--- config.mk ---
export PLATFORM = ihp-sg13g2
export DESIGN_NAME = walls_map_ctrl
export DESIGN_NICKNAME = d
export VERILOG_FILES = /design/src/rtl/walls_pkg.sv /design/src/rtl/rr_arbiter.sv /design/src/rtl/walls_map_ctrl.sv
export SDC_FILE = /design/constraint.sdc
export NUM_CORES = 1
export LEC_CHECK = 0
export BUFFER_PORTS_ARGS = -buffer_cell sg13g2_buf_2
export CAP_MARGIN = 10
export CORE_ASPECT_RATIO = 0.9
export CORE_MARGIN = 35
export CORE_UTILIZATION = 34
export DETAILED_ROUTE_END_ITERATION = 7
export PLACE_DENSITY = 0.56
export SYNTH_ARGS = -nofsm -noshare
export SYNTH_HDL_FRONTEND = slang
export SYNTH_SLANG_ARGS = --single-unit
--- constraint.sdc ---
create_clock -name clk -period 5.16 [get_ports clk]
set_clock_uncertainty 0.15 [all_clocks]
set_input_delay 0.516 -clock clk [delete_from_list [all_inputs] [get_ports clk]]
set_output_delay 0.516 -clock clk [all_outputs]
set_load 0.02 [all_outputs]
--- src/rtl/walls_pkg.sv ---
// Shared playfield constants for the breakable-wall map and its burn slots.
// Row r of INIT_WALL_MAP is bit-indexed by column; pillars (odd,odd) and spawn corners stay clear.
package walls_pkg;

  localparam int unsigned GRID_W  = 16;
  localparam int unsigned GRID_H  = 12;
  localparam int unsigned FRAME_W = 4;

  localparam logic [GRID_H-1:0][GRID_W-1:0] INIT_WALL_MAP = {
    16'h0400,  // row 11
    16'h0000, 16'h0000, 16'h0000, 16'h0000, 16'h0000, 16'h0000, 16'h0000,
    16'h0104,  // row 3
    16'h0028,  // row 2
    16'h0054,  // row 1
    16'h0000   // row 0
  };

  localparam int unsigned INIT_WALL_COUNT = $countones(INIT_WALL_MAP);

  typedef struct packed {
    logic               active;
    logic [3:0]         col;
    logic [3:0]         row;
    logic [FRAME_W-1:0] frame;
  } burn_slot_t;

endpackage

--- src/rtl/rr_arbiter.sv ---
// Round-robin arbiter: one-hot grant, priority starts just after the last granted index.
module rr_arbiter #(
  parameter int unsigned NUM_REQ = 2
) (
  input  logic               clk,
  input  logic               rst_n,
  input  logic [NUM_REQ-1:0] req,
  output logic [NUM_REQ-1:0] grant
);

  localparam int unsigned PW = (NUM_REQ > 1) ? $clog2(NUM_REQ) : 1;

  logic [PW-1:0] ptr;
  logic [PW-1:0] ptr_next;
  logic [PW-1:0] idx;

  // Scan from the farthest offset down so the nearest requester is written last and wins.
  always_comb begin
    grant    = '0;
    ptr_next = ptr;
    idx      = '0;
    for (int unsigned k = NUM_REQ; k > 0; k--) begin
      idx = PW'((32'(ptr) + k - 1) % NUM_REQ);
      if (req[idx]) begin
        grant      = '0;
        grant[idx] = 1'b1;
        ptr_next   = PW'((32'(idx) + 1) % NUM_REQ);
      end
    end
  end

  always_ff @(posedge clk or negedge rst_n) begin
    if (!rst_n) begin
      ptr <= '0;
    end else if (|grant) begin
      ptr <= ptr_next;
    end
  end

endmodule

--- src/rtl/walls_map_ctrl.sv ---
// Breakable-wall map owner: arbitrates explosion hits, runs per-frame burn slots,
// and answers per-tile queries from the drawing path.
module walls_map_ctrl #(
  parameter int unsigned GRID_W      = walls_pkg::GRID_W,
  parameter int unsigned GRID_H      = walls_pkg::GRID_H,
  parameter int unsigned NUM_REQ     = 2,
  parameter int unsigned NUM_SLOTS   = 4,
  parameter int unsigned ANIM_FRAMES = 8
) (
  input  logic                                clk,
  input  logic                                resetN,
  input  logic                                startOfFrame,
  input  logic [NUM_REQ-1:0]                  req,
  input  logic [NUM_REQ*4-1:0]                req_col,
  input  logic [NUM_REQ*4-1:0]                req_row,
  output logic [NUM_REQ-1:0]                  ack,
  output logic                                hit_wall,
  input  logic [3:0]                          query_col,
  input  logic [3:0]                          query_row,
  output logic                                wall_present,
  output logic                                wall_burning,
  output logic [$clog2(ANIM_FRAMES)-1:0]      burn_frame,
  output logic [$clog2(GRID_W*GRID_H+1)-1:0]  walls_left,
  output logic                                all_cleared
);

  import walls_pkg::*;

  localparam int unsigned FW = $clog2(ANIM_FRAMES);
  localparam int unsigned LW = $clog2(GRID_W*GRID_H+1);
  localparam int unsigned SW = (NUM_SLOTS > 1) ? $clog2(NUM_SLOTS) : 1;
  localparam logic [FRAME_W-1:0] LAST_FRAME = FRAME_W'(ANIM_FRAMES - 1);

  logic [GRID_H-1:0][GRID_W-1:0] wall_map;
  burn_slot_t                    slots [NUM_SLOTS];

  logic [NUM_REQ-1:0] needs_slot;
  logic [NUM_REQ-1:0] eligible;
  logic [NUM_REQ-1:0] grant;
  logic [3:0]         rc, rr;
  logic               busy;
  logic               free_avail;
  logic [SW-1:0]      free_idx;
  logic               alloc;
  logic [3:0]         alloc_col, alloc_row;
  logic [LW-1:0]      expire_cnt;

  function automatic logic in_grid(input logic [3:0] c, input logic [3:0] r);
    return (32'(c) < GRID_W) && (32'(r) < GRID_H);
  endfunction

  // A slot is only needed for a live, not-yet-burning wall; everything else acks immediately.
  always_comb begin
    needs_slot = '0;
    rc         = '0;
    rr         = '0;
    busy       = 1'b0;
    for (int unsigned i = 0; i < NUM_REQ; i++) begin
      rc   = req_col[i*4 +: 4];
      rr   = req_row[i*4 +: 4];
      busy = 1'b0;
      for (int unsigned s = 0; s < NUM_SLOTS; s++) begin
        if (slots[s].active && slots[s].col == rc && slots[s].row == rr) busy = 1'b1;
      end
      needs_slot[i] = in_grid(rc, rr) && wall_map[rr][rc] && !busy;
    end

    free_avail = 1'b0;
    free_idx   = '0;
    for (int unsigned s = NUM_SLOTS; s > 0; s--) begin
      if (!slots[s-1].active) begin
        free_avail = 1'b1;
        free_idx   = SW'(s - 1);
      end
    end

    eligible = req & ~ack & (~needs_slot | {NUM_REQ{free_avail}});
  end

  rr_arbiter #(.NUM_REQ(NUM_REQ)) u_arb (
    .clk   (clk),
    .rst_n (resetN),
    .req   (eligible),
    .grant (grant)
  );

  always_comb begin
    alloc     = |(grant & needs_slot);
    alloc_col = '0;
    alloc_row = '0;
    for (int unsigned i = 0; i < NUM_REQ; i++) begin
      if (grant[i]) begin
        alloc_col = req_col[i*4 +: 4];
        alloc_row = req_row[i*4 +: 4];
      end
    end

    expire_cnt = '0;
    for (int unsigned s = 0; s < NUM_SLOTS; s++) begin
      if (startOfFrame && slots[s].active && slots[s].frame == LAST_FRAME)
        expire_cnt = expire_cnt + LW'(1);
    end
  end

  // Descending scan so the lowest matching slot supplies the frame.
  always_comb begin
    wall_present = in_grid(query_col, query_row) && wall_map[query_row][query_col];
    wall_burning = 1'b0;
    burn_frame   = '0;
    for (int unsigned s = NUM_SLOTS; s > 0; s--) begin
      if (slots[s-1].active && slots[s-1].col == query_col && slots[s-1].row == query_row) begin
        wall_burning = 1'b1;
        burn_frame   = slots[s-1].frame[FW-1:0];
      end
    end
  end

  always_ff @(posedge clk or negedge resetN) begin
    if (!resetN) begin
      wall_map <= INIT_WALL_MAP;
      for (int unsigned s = 0; s < NUM_SLOTS; s++) slots[s] <= '0;
      walls_left  <= LW'(INIT_WALL_COUNT);
      ack         <= '0;
      hit_wall    <= 1'b0;
      all_cleared <= 1'b0;
    end else begin
      ack      <= grant;
      hit_wall <= alloc;
      for (int unsigned s = 0; s < NUM_SLOTS; s++) begin
        if (startOfFrame && slots[s].active) begin
          if (slots[s].frame == LAST_FRAME) begin
            slots[s].active                      <= 1'b0;
            wall_map[slots[s].row][slots[s].col] <= 1'b0;
          end else begin
            slots[s].frame <= slots[s].frame + FRAME_W'(1);
          end
        end
      end
      if (alloc) begin
        slots[free_idx] <= '{active: 1'b1, col: alloc_col, row: alloc_row, frame: '0};
      end
      walls_left  <= (walls_left > expire_cnt) ? walls_left - expire_cnt : '0;
      all_cleared <= (walls_left == '0);
    end
  end

endmodule
Word-level counts from Yosys, hierarchy flattened
Cells that the tools add are included.
Widths: inputs -> output; s select.
{"block": "word_totals", "reg_bits": 257, "latch_bits": 0, "ram_bits": 0, "mem_bits_ro": 0, "in_bits": 29, "output_inout_bits": 17, "elab_cells": 278, "mem_count": 0}
{"block": "classes", "addsub": 14, "n_mul": 0, "div": 0, "n_lt_le_gt_ge": 32, "eq_ne": 28, "shifts": 0, "muxes": 101, "bitwise_logic": 15, "n_reduce_logical": 55}
{"op": "$mux 192", "count": 8}
{"op": "$and 192x192->192", "count": 4}
{"op": "$not 192->192", "count": 4}
{"op": "$demux 16 s4", "count": 4}
{"op": "$bmux 16 s4", "count": 3}
{"op": "$mux 16", "count": 7}
{"op": "$eq 4x4->1", "count": 24}
{"op": "$lt 4x5->1 const B", "count": 14}
{"op": "$bwmux 52", "count": 1}
{"op": "$mux 52", "count": 1}
{"op": "$logic_and 1x1->1", "count": 48}
{"op": "$mux 4", "count": 12}
{"op": "$mux 1", "count": 40}
{"op": "$ge 4x1->1 const B", "count": 8}
{"op": "$mux 8", "count": 4}
{"op": "$demux 13 s2", "count": 1}
{"op": "$add 8x1->8 const B", "count": 3}
{"op": "$add 4x1->4 const B", "count": 4}
{"op": "$demux 1 s4", "count": 4}
{"op": "$eq 4x3->1 const B", "count": 4}
{"op": "$mux 13", "count": 1}
{"op": "$bmux 1 s4", "count": 3}
{"op": "$lt 4x4->1 const B", "count": 3}
{"op": "$mux 2", "count": 6}
{"op": "other kinds (19)", "count": 34}

Logic depth before layout (Yosys ltp)
Gate-level depths: netlist of the first run.
{"block": "depth", "ltp_word": 20, "mapped_depth": 17, "mapped_depth_nobuf": 10}

Modules after synthesis
From an unflattened synthesis of the first run, not the netlist that was laid out.
{"block": "unflattened", "cells_unflattened": 2244, "area_unflattened_um2": 37185.4}
{"module": "walls_map_ctrl", "n_inst": 1, "cells_each": 2237, "area_per_inst_um2": 37089.2, "seq_area_each_um2": 12541.1}
{"module": "rr_arbiter", "n_inst": 1, "cells_each": 7, "area_per_inst_um2": 96.2, "seq_area_each_um2": 49.0}

Least setup slack after synthesis of the first run
Ideal clock, no wire load.
{"block": "synth_path", "kind": "in2out", "from": "input port query_row[0]", "to": "output port wall_present", "t_arrival_ns": 1.949, "required_time_ns": 4.494, "setup_slack_ns": 2.545, "cell_stages": 8, "path_buffers": 2, "path_cell_list": "buf_1 buf_1 mux4_1 mux4_1 mux4_1 mux2_1 nor2_1 a21oi_1"}
{"block": "synth_between", "elab_chain_len": 5, "elab_cells_between_ends": 6, "classes_between": "1 x order compare; 4 x mux; 1 x reduce/logical"}
{"item": "from (decl)", "line_no": "walls_map_ctrl.sv:19", "rtl": "input logic [3:0] query_row,"}
{"item": "$bmux 16 s4", "line_no": "walls_map_ctrl.sv:107", "rtl": "wall_present = in_grid(query_col, query_row) && wall_map[query_row][query_col];"}
{"item": "$mux 16 (not written as such)", "line_no": "walls_map_ctrl.sv:107"}
{"item": "$bmux 1 s4", "line_no": "walls_map_ctrl.sv:107"}
{"item": "$mux 1 (not written as such)", "line_no": "walls_map_ctrl.sv:107"}
{"item": "$logic_and 1x1->1 (*)", "line_no": "walls_map_ctrl.sv:107"}
{"item": "to (decl)", "line_no": "walls_map_ctrl.sv:20", "rtl": "output logic wall_present,"}
Every way passes the cells marked *; elsewhere a longest branch is shown, timed or not. The select of a mux whose other input is x is not followed.

Final worst setup path of the first run
{"block": "layout_path", "from": "input port req_row[0]", "to": "register slots[9] (netlist bit)"}
{"block": "layout_between", "elab_chain_len": 18, "elab_cells_between_ends": 34, "classes_between": "1 x order compare; 4 x eq/ne; 17 x mux; 4 x bitwise; 8 x reduce/logical"}
{"item": "from (decl)", "line_no": "walls_map_ctrl.sv:15", "rtl": "input logic [NUM_REQ*4-1:0] req_row,"}
{"item": "branches (longest 7 deep; another with $bmux 16 s4)"}
{"item": "$logic_and 1x1->1 (*)", "line_no": "walls_map_ctrl.sv:65", "rtl": "needs_slot[i] = in_grid(rc, rr) && wall_map[rr][rc] && !busy;"}
{"item": "$not 2->2", "line_no": "walls_map_ctrl.sv:77", "rtl": "eligible = req & ~ack & (~needs_slot | {NUM_REQ{free_avail}});"}
{"item": "$or 2x2->2", "line_no": "walls_map_ctrl.sv:77"}
{"item": "$and 2x2->2", "line_no": "walls_map_ctrl.sv:77"}
{"item": "$mux 1 (not written as such) (2 in a row)", "line_no": "rr_arbiter.sv:24", "rtl": "if (req[idx]) begin"}
{"item": "$mux 2 (2 in a row)", "line_no": "rr_arbiter.sv:24"}
{"item": "$mux 4 (2 in a row)", "line_no": "walls_map_ctrl.sv:92", "rtl": "if (grant[i]) begin"}
{"item": "$bwmux 52", "line_no": "walls_map_ctrl.sv:140", "rtl": "slots[free_idx] <= '{active: 1'b1, col: alloc_col, row: alloc_row, frame: '0};"}
{"item": "to (signal, indexed assignment)", "line_no": "walls_map_ctrl.sv:140"}
{"item": "to (decl)", "line_no": "walls_map_ctrl.sv:35", "rtl": "burn_slot_t slots [NUM_SLOTS];"}
Every way passes the cells marked *. The select of a mux whose other input is x is not followed.
A chain may end at the register's enable or synchronous reset.

==> impl_results.md, run 1 <==
- IO Pins: 46
- Arrival @ worst endpoint: between 3 and 4 ns
- Taps Inserted: 0
- Area Overhead vs Synth: 4.17%
- GR Layer Usage Metal3: 0.162
- Port Buffers: 45
- Vias in the first global route: 19356
- # rows: 81
- Synth warnings: 1
- CTS Root Cell: buf_16
- Maximum VDD drop: 3.25 mV
- Final hold slack: 0.140 ns
- R2r setup slk: 2.37 ns
- Slew headroom: 0.590
- Maxcap violations: 0
- Antenna cells: 0
- Net count, final: approximately 2300
- Final Hold Fails: 0
- RSZ-0062 raised after global routing: false
- Final Instance Count excl. Fillers: 2314
- Clock sinks: between 200 and 300
- Clk Latency, worst-skew pair: ~0.28 ns
- Minimum clock period after layout: 3.40 ns
- Drt drc: 0
- RePlAce Congestion: approximately 0.63
- Die Height: 383 microns
- Tcrit/Tclk final: 0.659
- Setup tns final: 0 ns
- Cell family with most CP delay: buffers and inverters
- Post-synth top area share: 0.341
- Stages on the worst setup path: 15
- Post-CTS Setup Bufs: 0
- Vias/cell: 8.43
- Post-Syn Instances: 2264
- H-tree levels: 3
- Post-CTS resize count: 0
- GR peak layer: Metal2
- Distinct cell type count after synthesis: 38
- Wirelength per Cell: 49.8 microns
- Metal2 Usage GRT: 0.189
- Worst Path Required: 5.16 ns
- Seq/Total Area, Yosys: 0.341
- Gr usage total: 0.0905
- CTS max path bufs: 3
- Syn nets: 2293
- Worst path bufs/invs: 6
- Post-Place Cells: roughly 2300
- Max-fanout violation count: 0
- Crit path to: slots[9]$_DFFE_PN0P_
- Critical hold path startpoint: slots[16]$_DFF_PN0_
- DRT antenna net count: 0
- Layout fillers: approximately 6700
- Initial DRC count: 1728
- Slowest stage cell, crit path: a221oi_1
- FF-to-FF End: wall_map[79]$_DFF_PN0_
- GRT Metal4 Usage: 0.0107
- Die area: around 0.16 sq mm
- Worst r2r src: slots[25]$_DFF_PN0_
- Global-route wire length before repair: 163000 microns
- Initial antenna violation count: 0
- Die Wd: approximately 420 microns
- Mean Syn Cell Area: 16.3 sq um
- Final setup viols: 0
- Pin count of the biggest net entering global routing: 9
- Initial Utilization: 0.347
- Mapped cell area: 0.0369 sq mm
- Post-Route WL: 115000 microns
- Fmax: 294 MHz
- Worst setup path startpoint: req_row[0]
- Reg clk slew, reported paths: 0.02 ns
- CP Launch Type: input port
- Num CTS Buffers: between 40 and 50
- Outcome: finished, final reports clean
- P_leak: 4.42 uW
- Number of synthesized register bits: 257
- Worst slew pin tran: 1.03 ns
- Core Box Area: 0.106 sq mm
- Cells on worst reg2reg path: 7
- CP endpoint kind: flip-flop
- Global route total overflow: 0
- Synth area leaders: dfrbpq_1 (34%), mux4_1 (15%), a22oi_1 (5.4%), buf_1 (4.8%), nand2_1 (4.8%)
- Slew Viols, Final: 0
- CP Class: input port to flip-flop
- Dpl hpwl: 93100 microns
- DR vias: between 15000 and 20000
- Maximum single-stage delay on the critical path: ~0.37 ns
- Leading area contributor after synthesis: dfrbpq_1
- 1st-pass router iterations: 5
- Hold buffer count at CTS: 0
- Most used cell along the critical path: buf_1
- CTS tree: done
- Min-delay worst type: flip-flop to flip-flop
- CP max FO: 8
- Critical Path, Cell by Cell: buf_2 -> buf_1 -> buf_1 -> buf_1 -> buf_1 -> o21ai_1 -> a22oi_1 -> nand4_1 -> and4_1 -> a221oi_1 -> and2_1 -> a21oi_2 -> or4_1 -> buf_1 -> mux2_1
- Power density over the cells: 182 mW/mm^2
- Share of cells above drive strength 1: 0.0458
-- where the power goes --
part,internal (uW),total (uW),switching (uW)
Sequential,2980,3210,231
Clock,1410,2100,687
Combinational,611,1700,1090
Total,5000,7000,2000
-- stage by stage --
stage	instance area, sq um	util	power, uW	worst slack (ns)
finish	38500	0.362	7000	1.76
global route	38500	0.362	7200	1.67
CTS	38500	0.362	6950	1.84
detailed placement	36200	0.341	4870	1.56
global placement	36200	0.341	4850	1.64
floorplan	36900	-	4360	2.54
-- cell usage after synthesis --
cell type  count
a22oi_1      183
nand2_1      242
buf_16         6
buf_8         19
o21ai_1       76
and3_1         9
mux4_1       150
nand4_1       30
xor2_1        75
nor2b_1       33
nor2_1       111
and2_1        39
buf_2         54
inv_4          1
nand2b_1      54
or4_1          2
or2_1         11
nor2_2         1
dfrbpq_1     257
a21oi_1      149
buf_4         24
and4_1         5
nand3b_1       6
nor3_1        54
nor2b_2        1
nor3_2         1
a21oi_2        1
a21o_1         6
inv_1         49
or3_1          8
a221oi_1     109
inv_2          2
nor4_2         2
buf_1        243
xnor2_1       30
nand3_1      125
nor4_1        29
mux2_1        67
-- how the worst min path moves through the flow --
stage | end | depth (start not counted)
3_5_place_dp | slots[16]$_DFF_PN0_ | 1
3_3_place_gp | slots[16]$_DFF_PN0_ | 1
4_1_cts | slots[16]$_DFF_PN0_ | 1
6_report | slots[16]$_DFF_PN0_ | 1
5_1_grt | slots[16]$_DFF_PN0_ | 1
2_1_floorplan | slots[16]$_DFF_PN0_ | 1
-- state kept, by name, summed over array words and instances, names as in the netlist --
name	count
all_cleared	1
slots	52
ack	2
hit_wall	1
wall_map	192
u_arb.ptr	1
walls_left	8
-- metal layers --
metal,vias to the layer above,share of wire,wire (microns)
Metal1,8739,-,-
Metal5,-,0.011,1220
Metal2,9523,0.42,48500
Metal4,79,0.079,9120
Metal3,1169,0.49,56500
-- placed cells by master (no fill, tap or decap), drive strengths merged, types with 6 or more instances in the layout --
cell type | synthesis | routed
buf | 346 | 395
dfrbpq | 257 | 257
nand2 | 242 | 242
a22oi | 183 | 183
mux4 | 150 | 150
a21oi | 150 | 150
nand3 | 125 | 125
nor2 | 112 | 112
a221oi | 109 | 109
o21ai | 76 | 76
xor2 | 75 | 75
mux2 | 67 | 67
nor3 | 55 | 55
nand2b | 54 | 54
inv | 52 | 53
and2 | 39 | 39
nor2b | 34 | 34
nor4 | 31 | 31
nand4 | 30 | 30
xnor2 | 30 | 30
or2 | 11 | 11
and3 | 9 | 9
or3 | 8 | 8
nand3b | 6 | 6
a21o | 6 | 6
-- layout make-up --
type	count	area (sq um)	area share
Timing Repair Buffer	345	2590	0.0673
Sequential cell	257	12600	0.327
Clock inverter	1	5.44	0.000142
Multi-Input combinational cell	1609	20700	0.539
Clock buffer	50	2270	0.0590
Inverter	52	292	0.00760
-- cell families (layout without fill, tap and decap cells) --
group | Yosys count | count (layout) | share of synthesized area
DFF | 257 | 257 | 0.341
buffers and inverters | 398 | 448 | 0.0979
and+or+nand+nor | 763 | 763 | 0.177
AOI/OAI and AO/OA | 524 | 524 | 0.154
muxes | 217 | 217 | 0.188
xor gates and xnor gates | 105 | 105 | 0.0413
No activity file was read; power rests on OpenSTA's default activity.
==> run 2, diff against run 1 <==
PLACE_DENSITY = 0.58   (was 0.56)
clock period = 2.9 ns   (was 5.16 ns; I/O delays follow)
==> run 2 against run 1 <==
Net effect: critical path depth shrank 1; clock power grew 80%; non-clock buffer count grew 70; utilization grew 0.77 points; critical endpoint is now slots[45]$_DFFE_PN0P_; largest cell class unchanged; highest routed layer unchanged.
==> impl_results.md, run 2 (synthesis results as in run 1) <==
- Critical hold path startpoint: startOfFrame
- Hold buffer count at CTS: 0
- Slew headroom: 0.502
- Commonest non-fill, non-tap cell in the layout: buf_1
- Worst slew pin tran: 1.25 ns
- Setup tns final: 0 ns
- Max-fanout violation count: 0
- Area Overhead vs Synth: 6.38%
- Tcrit/Tclk final: 0.895
- Maximum VDD drop: 15.2 mV
- Antenna cells: 0
- Share of cells above drive strength 1: 0.0675
- Maxcap violations: 0
- Worst r2r src: slots[25]$_DFF_PN0_
- Gr usage total: 0.0953
- Finished layout cell area: 0.0393 sq mm
- Minimum clock period after layout: approximately 2.6 ns
- Post-CTS resize count: 0
- Die area: 0.160 sq mm
- Core Box Area: 0.106 sq mm
- Net count, final: 2406
- Power density over the cells: 322 mW/mm^2
- Cells on worst reg2reg path: 11
- DR vias: roughly 20000
- Drt drc: 0
- Worst Path Required: approximately 2.9 ns
- Final setup viols: 0
- Clock sinks: ~260
- Outcome: finished, final reports clean
- Die Height: ~380 microns
- Post-Route WL: 121000 microns
- Vias/cell: 8.47
- Final Hold Fails: 0
- Worst setup path startpoint: req_row[6]
- Die Wd: roughly 420 microns
- # rows: 81
- Vias in the first global route: 19702
- Taps Inserted: 0
- Largest register FFs: around 190
- Global-route wire length before repair: 171000 microns
- CTS max path bufs: 3
- Num CTS Buffers: 42
- Min-delay worst type: input port to flip-flop
- Clk Latency, worst-skew pair: 0.29 ns
- DRT antenna net count: 0
- Initial antenna violation count: 0
- RSZ-0062 raised after global routing: false
- Top Registers: wall_map x192, slots x52, walls_left x8
- CP endpoint kind: flip-flop
- CP Launch Type: input port
- Pin count of the biggest net entering global routing: 9
- H-tree levels: 3
- Initial Utilization: 0.347
- RePlAce Congestion: ~0.60
- P_leak: 4.39 uW
- Placed inst area: 0.0370 sq mm
- Slew Viols, Final: 0
- CTS tree: done
- Most frequent cells in the layout: buf_1 (313), dfrbpq_1 (257), nand2_1 (242)
- Final hold slack: approximately 0.11 ns
- 1st-pass router iterations: 5
- Port Buffers: 45
- Hold Path Cell Cnt: 3
- Global route total overflow: 0
- Top reg by flops: wall_map
- CP max FO: 8
- Fmax: ~390 MHz
- CP Class: input port to flip-flop
- Dpl hpwl: about 96000 microns
- Initial DRC count: roughly 2000
- CTS Root Cell: buf_16
- Arrival @ worst endpoint: 2.60 ns
- Post-CTS Setup Bufs: 0
- IO Pins: 46
- Reg clk slew, reported paths: 0.02 ns
- Wirelength per Cell: 50.7 microns
-- run 2: report_power, final --
group	switching (uW)	internal, uW
combinational	2010	1150
clock	1260	2510
sequential	421	5290
total	3700	8950
-- run 2: area by class of cell --
class	instances	area, sq um
Clock buffer	50	2270
Multi-Input combinational cell	1609	20700
Inverter	52	292
Timing Repair Buffer	415	3410
Clock inverter	1	5.44
Fill cell	6623	67000
Sequential cell	257	12600
-- run 2: worst paths after layout --
kind / slack, ns / endpoint
max: 0.30 / slots[45]$_DFFE_PN0P_
min: 0.11 / slots[39]$_DFF_PN0_
max reg2reg: 0.44 / walls_left[3]$_DFF_PN1_
min reg2reg: 0.14 / slots[16]$_DFF_PN0_
max in group asynchronous: 1.49 / wall_map[109]$_DFF_PN0_
min in group asynchronous: 0.29 / slots[3]$_DFF_PN0_
-- run 2: per-layer routing --
metal,GRT usage,vias up,wire [microns]
Metal1,-,8884,-
Metal2,0.203,9765,49900
Metal3,0.166,1418,57200
Metal4,0.0146,117,12500
Metal5,0.00198,-,1350
-- run 2: critical path, stage by stage --
cell and delay, ns:
buf_2 0.14, buf_8 0.14, buf_1 0.18, mux4_1 0.21
mux2_1 0.10, a221oi_1 0.08, nor3_1 0.34, buf_1 0.16
o21ai_1 0.09, o21ai_1 0.24, buf_1 0.20, nand3_1 0.12
o21ai_1 0.14, mux2_1 0.17
-- run 2: stage by stage --
step            util  power (uW)  cells  setup slack (ns)
6_report       0.370       12700   2384             0.304
5_1_grt        0.370       13000   2384             0.164
4_1_cts        0.370       12500   2384             0.315
3_5_place_dp   0.348        8800   2333             0.102
3_3_place_gp   0.348        8740   2333             0.127
2_1_floorplan      -        7750   2264             0.725
==> run 3, diff against run 2 <==
SYNTH_HIERARCHICAL = 1   (was default)
==> run 3 against run 2 <==
Net effect: cell area up 1.1%; sequential power about the same; sequential share of layout area is 0.34 points lower; fmax down 5.4%; utilization decreased by 0.21 points; worst hold slack about the same; global-route usage increased by 0.11 points; register-to-register slack got worse by 0.28 ns; first-iteration DRC count up 12%; critical path depth is 4 lower.
==> impl_results.md, run 3 <==
- Share of cells above drive strength 1: 0.0913
- Number of synthesized register bits: 257
- Slew headroom: 0.561
- Slew Viols, Final: 0
- CTS Root Cell: buf_16
- Synth area leaders: dfrbpq_1 (34%), mux4_1 (15%), a22oi_1 (6.2%), nand2_1 (5.1%), mux2_1 (4.1%)
- Arrival @ worst endpoint: 2.74 ns
- Reg clk slew, reported paths: 0.03 ns
- Clock sinks: 257
- Initial Utilization: 0.344
- Clk Latency, worst-skew pair: 0.29 ns
- Drt drc: 0
- Seq/Total Area, Yosys: 0.339
- RSZ-0062 raised after global routing: false
- Maximum VDD drop: 8.69 mV
- Hold buffer count at CTS: 0
- Clock power frac: 0.300
- Initial antenna violation count: 0
- Largest register FFs: about 190
- CP max FO: 5
- Vias in the first global route: 19462
- Internal power: 8930 uW
- Antenna cells: 0
- Port Buffers: 45
- Tcrit/Tclk final: 0.946
- Synth top cells by count: nand2_1 (263), dfrbpq_1 (257), a22oi_1 (212)
- CTS tree: done
- Die area: 0.161 sq mm
- Combinational fraction of design power: 0.245
- Gr usage total: 0.0964
- Vias/cell: 8.50
- IO Pins: 46
- Taps Inserted: 0
- Outcome: finished, final reports clean
- Finished layout cell area: 0.0397 sq mm
- Setup tns final: 0 ns
- Minimum clock period after layout: 2.74 ns
- Area Overhead vs Synth: 6.72%
- RePlAce Congestion: 0.601
- Final hold slack: 0.108 ns
- Die Wd: 419 microns
- Most common cell in the netlist: nand2_1
- Top FF cell, synth: dfrbpq_1
- H-tree levels: 3
- Switching share of total power: 0.287
- # rows: 82
- Top reg by flops: wall_map
- Distinct cell type count after synthesis: 38
- Die Height: roughly 380 microns
- Sw power: between 3000 and 4000 uW
- Max-fanout violation count: 0
- Power, Total: 12500 uW
- Dpl hpwl: 98300 microns
- Syn nets: 2273
- Top Registers: wall_map x192, slots x52, walls_left x8
- Post-synth top area share: 0.339
- Min-delay worst type: input port to flip-flop
- Synth warnings: 4
- DR vias: between 20000 and 25000
- Pin count of the biggest net entering global routing: 9
- Post-CTS resize count: 0
- P_leak: 4.47 uW
- Placed inst area: 0.0374 sq mm
- Initial DRC count: 2277
- Post-Route WL: 124000 microns
- Post-CTS Setup Bufs: 0
- Commonest non-fill, non-tap cell in the layout: buf_1
- Leading area contributor after synthesis: dfrbpq_1
- Most frequent cells in the layout: buf_1 (300), nand2_1 (263), dfrbpq_1 (257)
- Mapped cell area: 0.0372 sq mm
- Fmax: 364 MHz
- CP endpoint kind: flip-flop
- CP Launch Type: flip-flop
- Wirelength per Cell: a little over 50 microns
- Num CTS Buffers: 42
- Power density over the cells: 316 mW/mm^2
- CP Class: flip-flop to flip-flop
- Seq pwr share: 0.454
- Final Hold Fails: 0
- Worst slew pin tran: 1.10 ns
- Net count, final: between 2000 and 2500
- DRT antenna net count: 0
- Worst Path Required: 2.90 ns
- Maxcap violations: 0
- Global-route wire length before repair: 172000 microns
- Post-Syn Instances: 2244
- Core Box Area: 0.108 sq mm
- Final setup viols: 0
- Global route total overflow: 0
- Mean Syn Cell Area: 16.6 sq um
- 1st-pass router iterations: 5
- CTS max path bufs: 3
run 3: final timing paths:
kind                                      from                       to  slack, ns  cells past startpoint
hold / removal                    startOfFrame      slots[39]$_DFF_PN0_       0.11                      3
max in group asynchronous               resetN   wall_map[32]$_DFF_PN0_       1.55                      5
min in group asynchronous               resetN  wall_map[123]$_DFF_PN0_       0.25                      1
hold reg to reg            slots[29]$_DFF_PN0_      slots[29]$_DFF_PN0_       0.13                      2
setup reg to reg           slots[15]$_DFF_PN0_   wall_map[77]$_DFF_PN0_       0.16                     10
setup / recovery           slots[15]$_DFF_PN0_   wall_map[77]$_DFF_PN0_       0.16                     10
run 3: area by class of cell:
type | instances | area (sq um)
multi-input combinational | 1604 | 20700
clock buffer | 50 | 2270
sequential | 257 | 12600
clock inverter | 1 | 5.44
fill | 6774 | 68300
inverter | 38 | 221
timing repair buffer | 448 | 3940
run 3: cell families after synthesis:
logic type,after synthesis,share of synthesized area
multiplexers,229,0.190
XOR/XNOR,107,0.0418
buffers and inverters,383,0.106
AO/OA/AOI/OAI,485,0.144
flip-flops,257,0.339
AND/OR/NAND/NOR,783,0.180
run 3: metrics by stage:
step / worst slack [ns] / util / cells
finish: 0.156 / 0.367 / 2398
CTS: 0.224 / 0.367 / 2398
detailed placement: 0.00574 / 0.346 / 2347
global placement: -0.00582 / 0.346 / 2347
floorplan: 0.547 / - / 2244
global route: 0.0505 / 0.367 / 2398
run 3: power groups by stage:
stage                     clock network (uW)  logic, uW  registers (uW)
after global placement                     0       2920            5720
after detailed placement                   0       2970            5720
after floorplan                            0       2280            5420
final                                   3770       3080            5690
after CTS                               3740       2970            5680
after global routing                    3870       3230            5730
run 3: worst max-delay path, stage by stage (launching register included):
cell and delay [ns]:
dfrbpq_1 0.22, nor2b_1 0.22, nand3_1 0.17, nor2_1 0.14, nand2_1 0.12, nor3_1 0.86, buf_4 0.36, buf_1 0.15
a22oi_1 0.10, nand3_1 0.07, a21oi_1 0.04
run 3: layer usage:
layer	global-route usage	vias up	part of all wire	routed length, microns
Metal5	0.00717	-	0.026	3290
Metal4	0.0129	153	0.093	11500
Metal3	0.171	1454	0.48	60300
Metal2	0.197	9874	0.40	49300
Metal1	-	8912	-	-
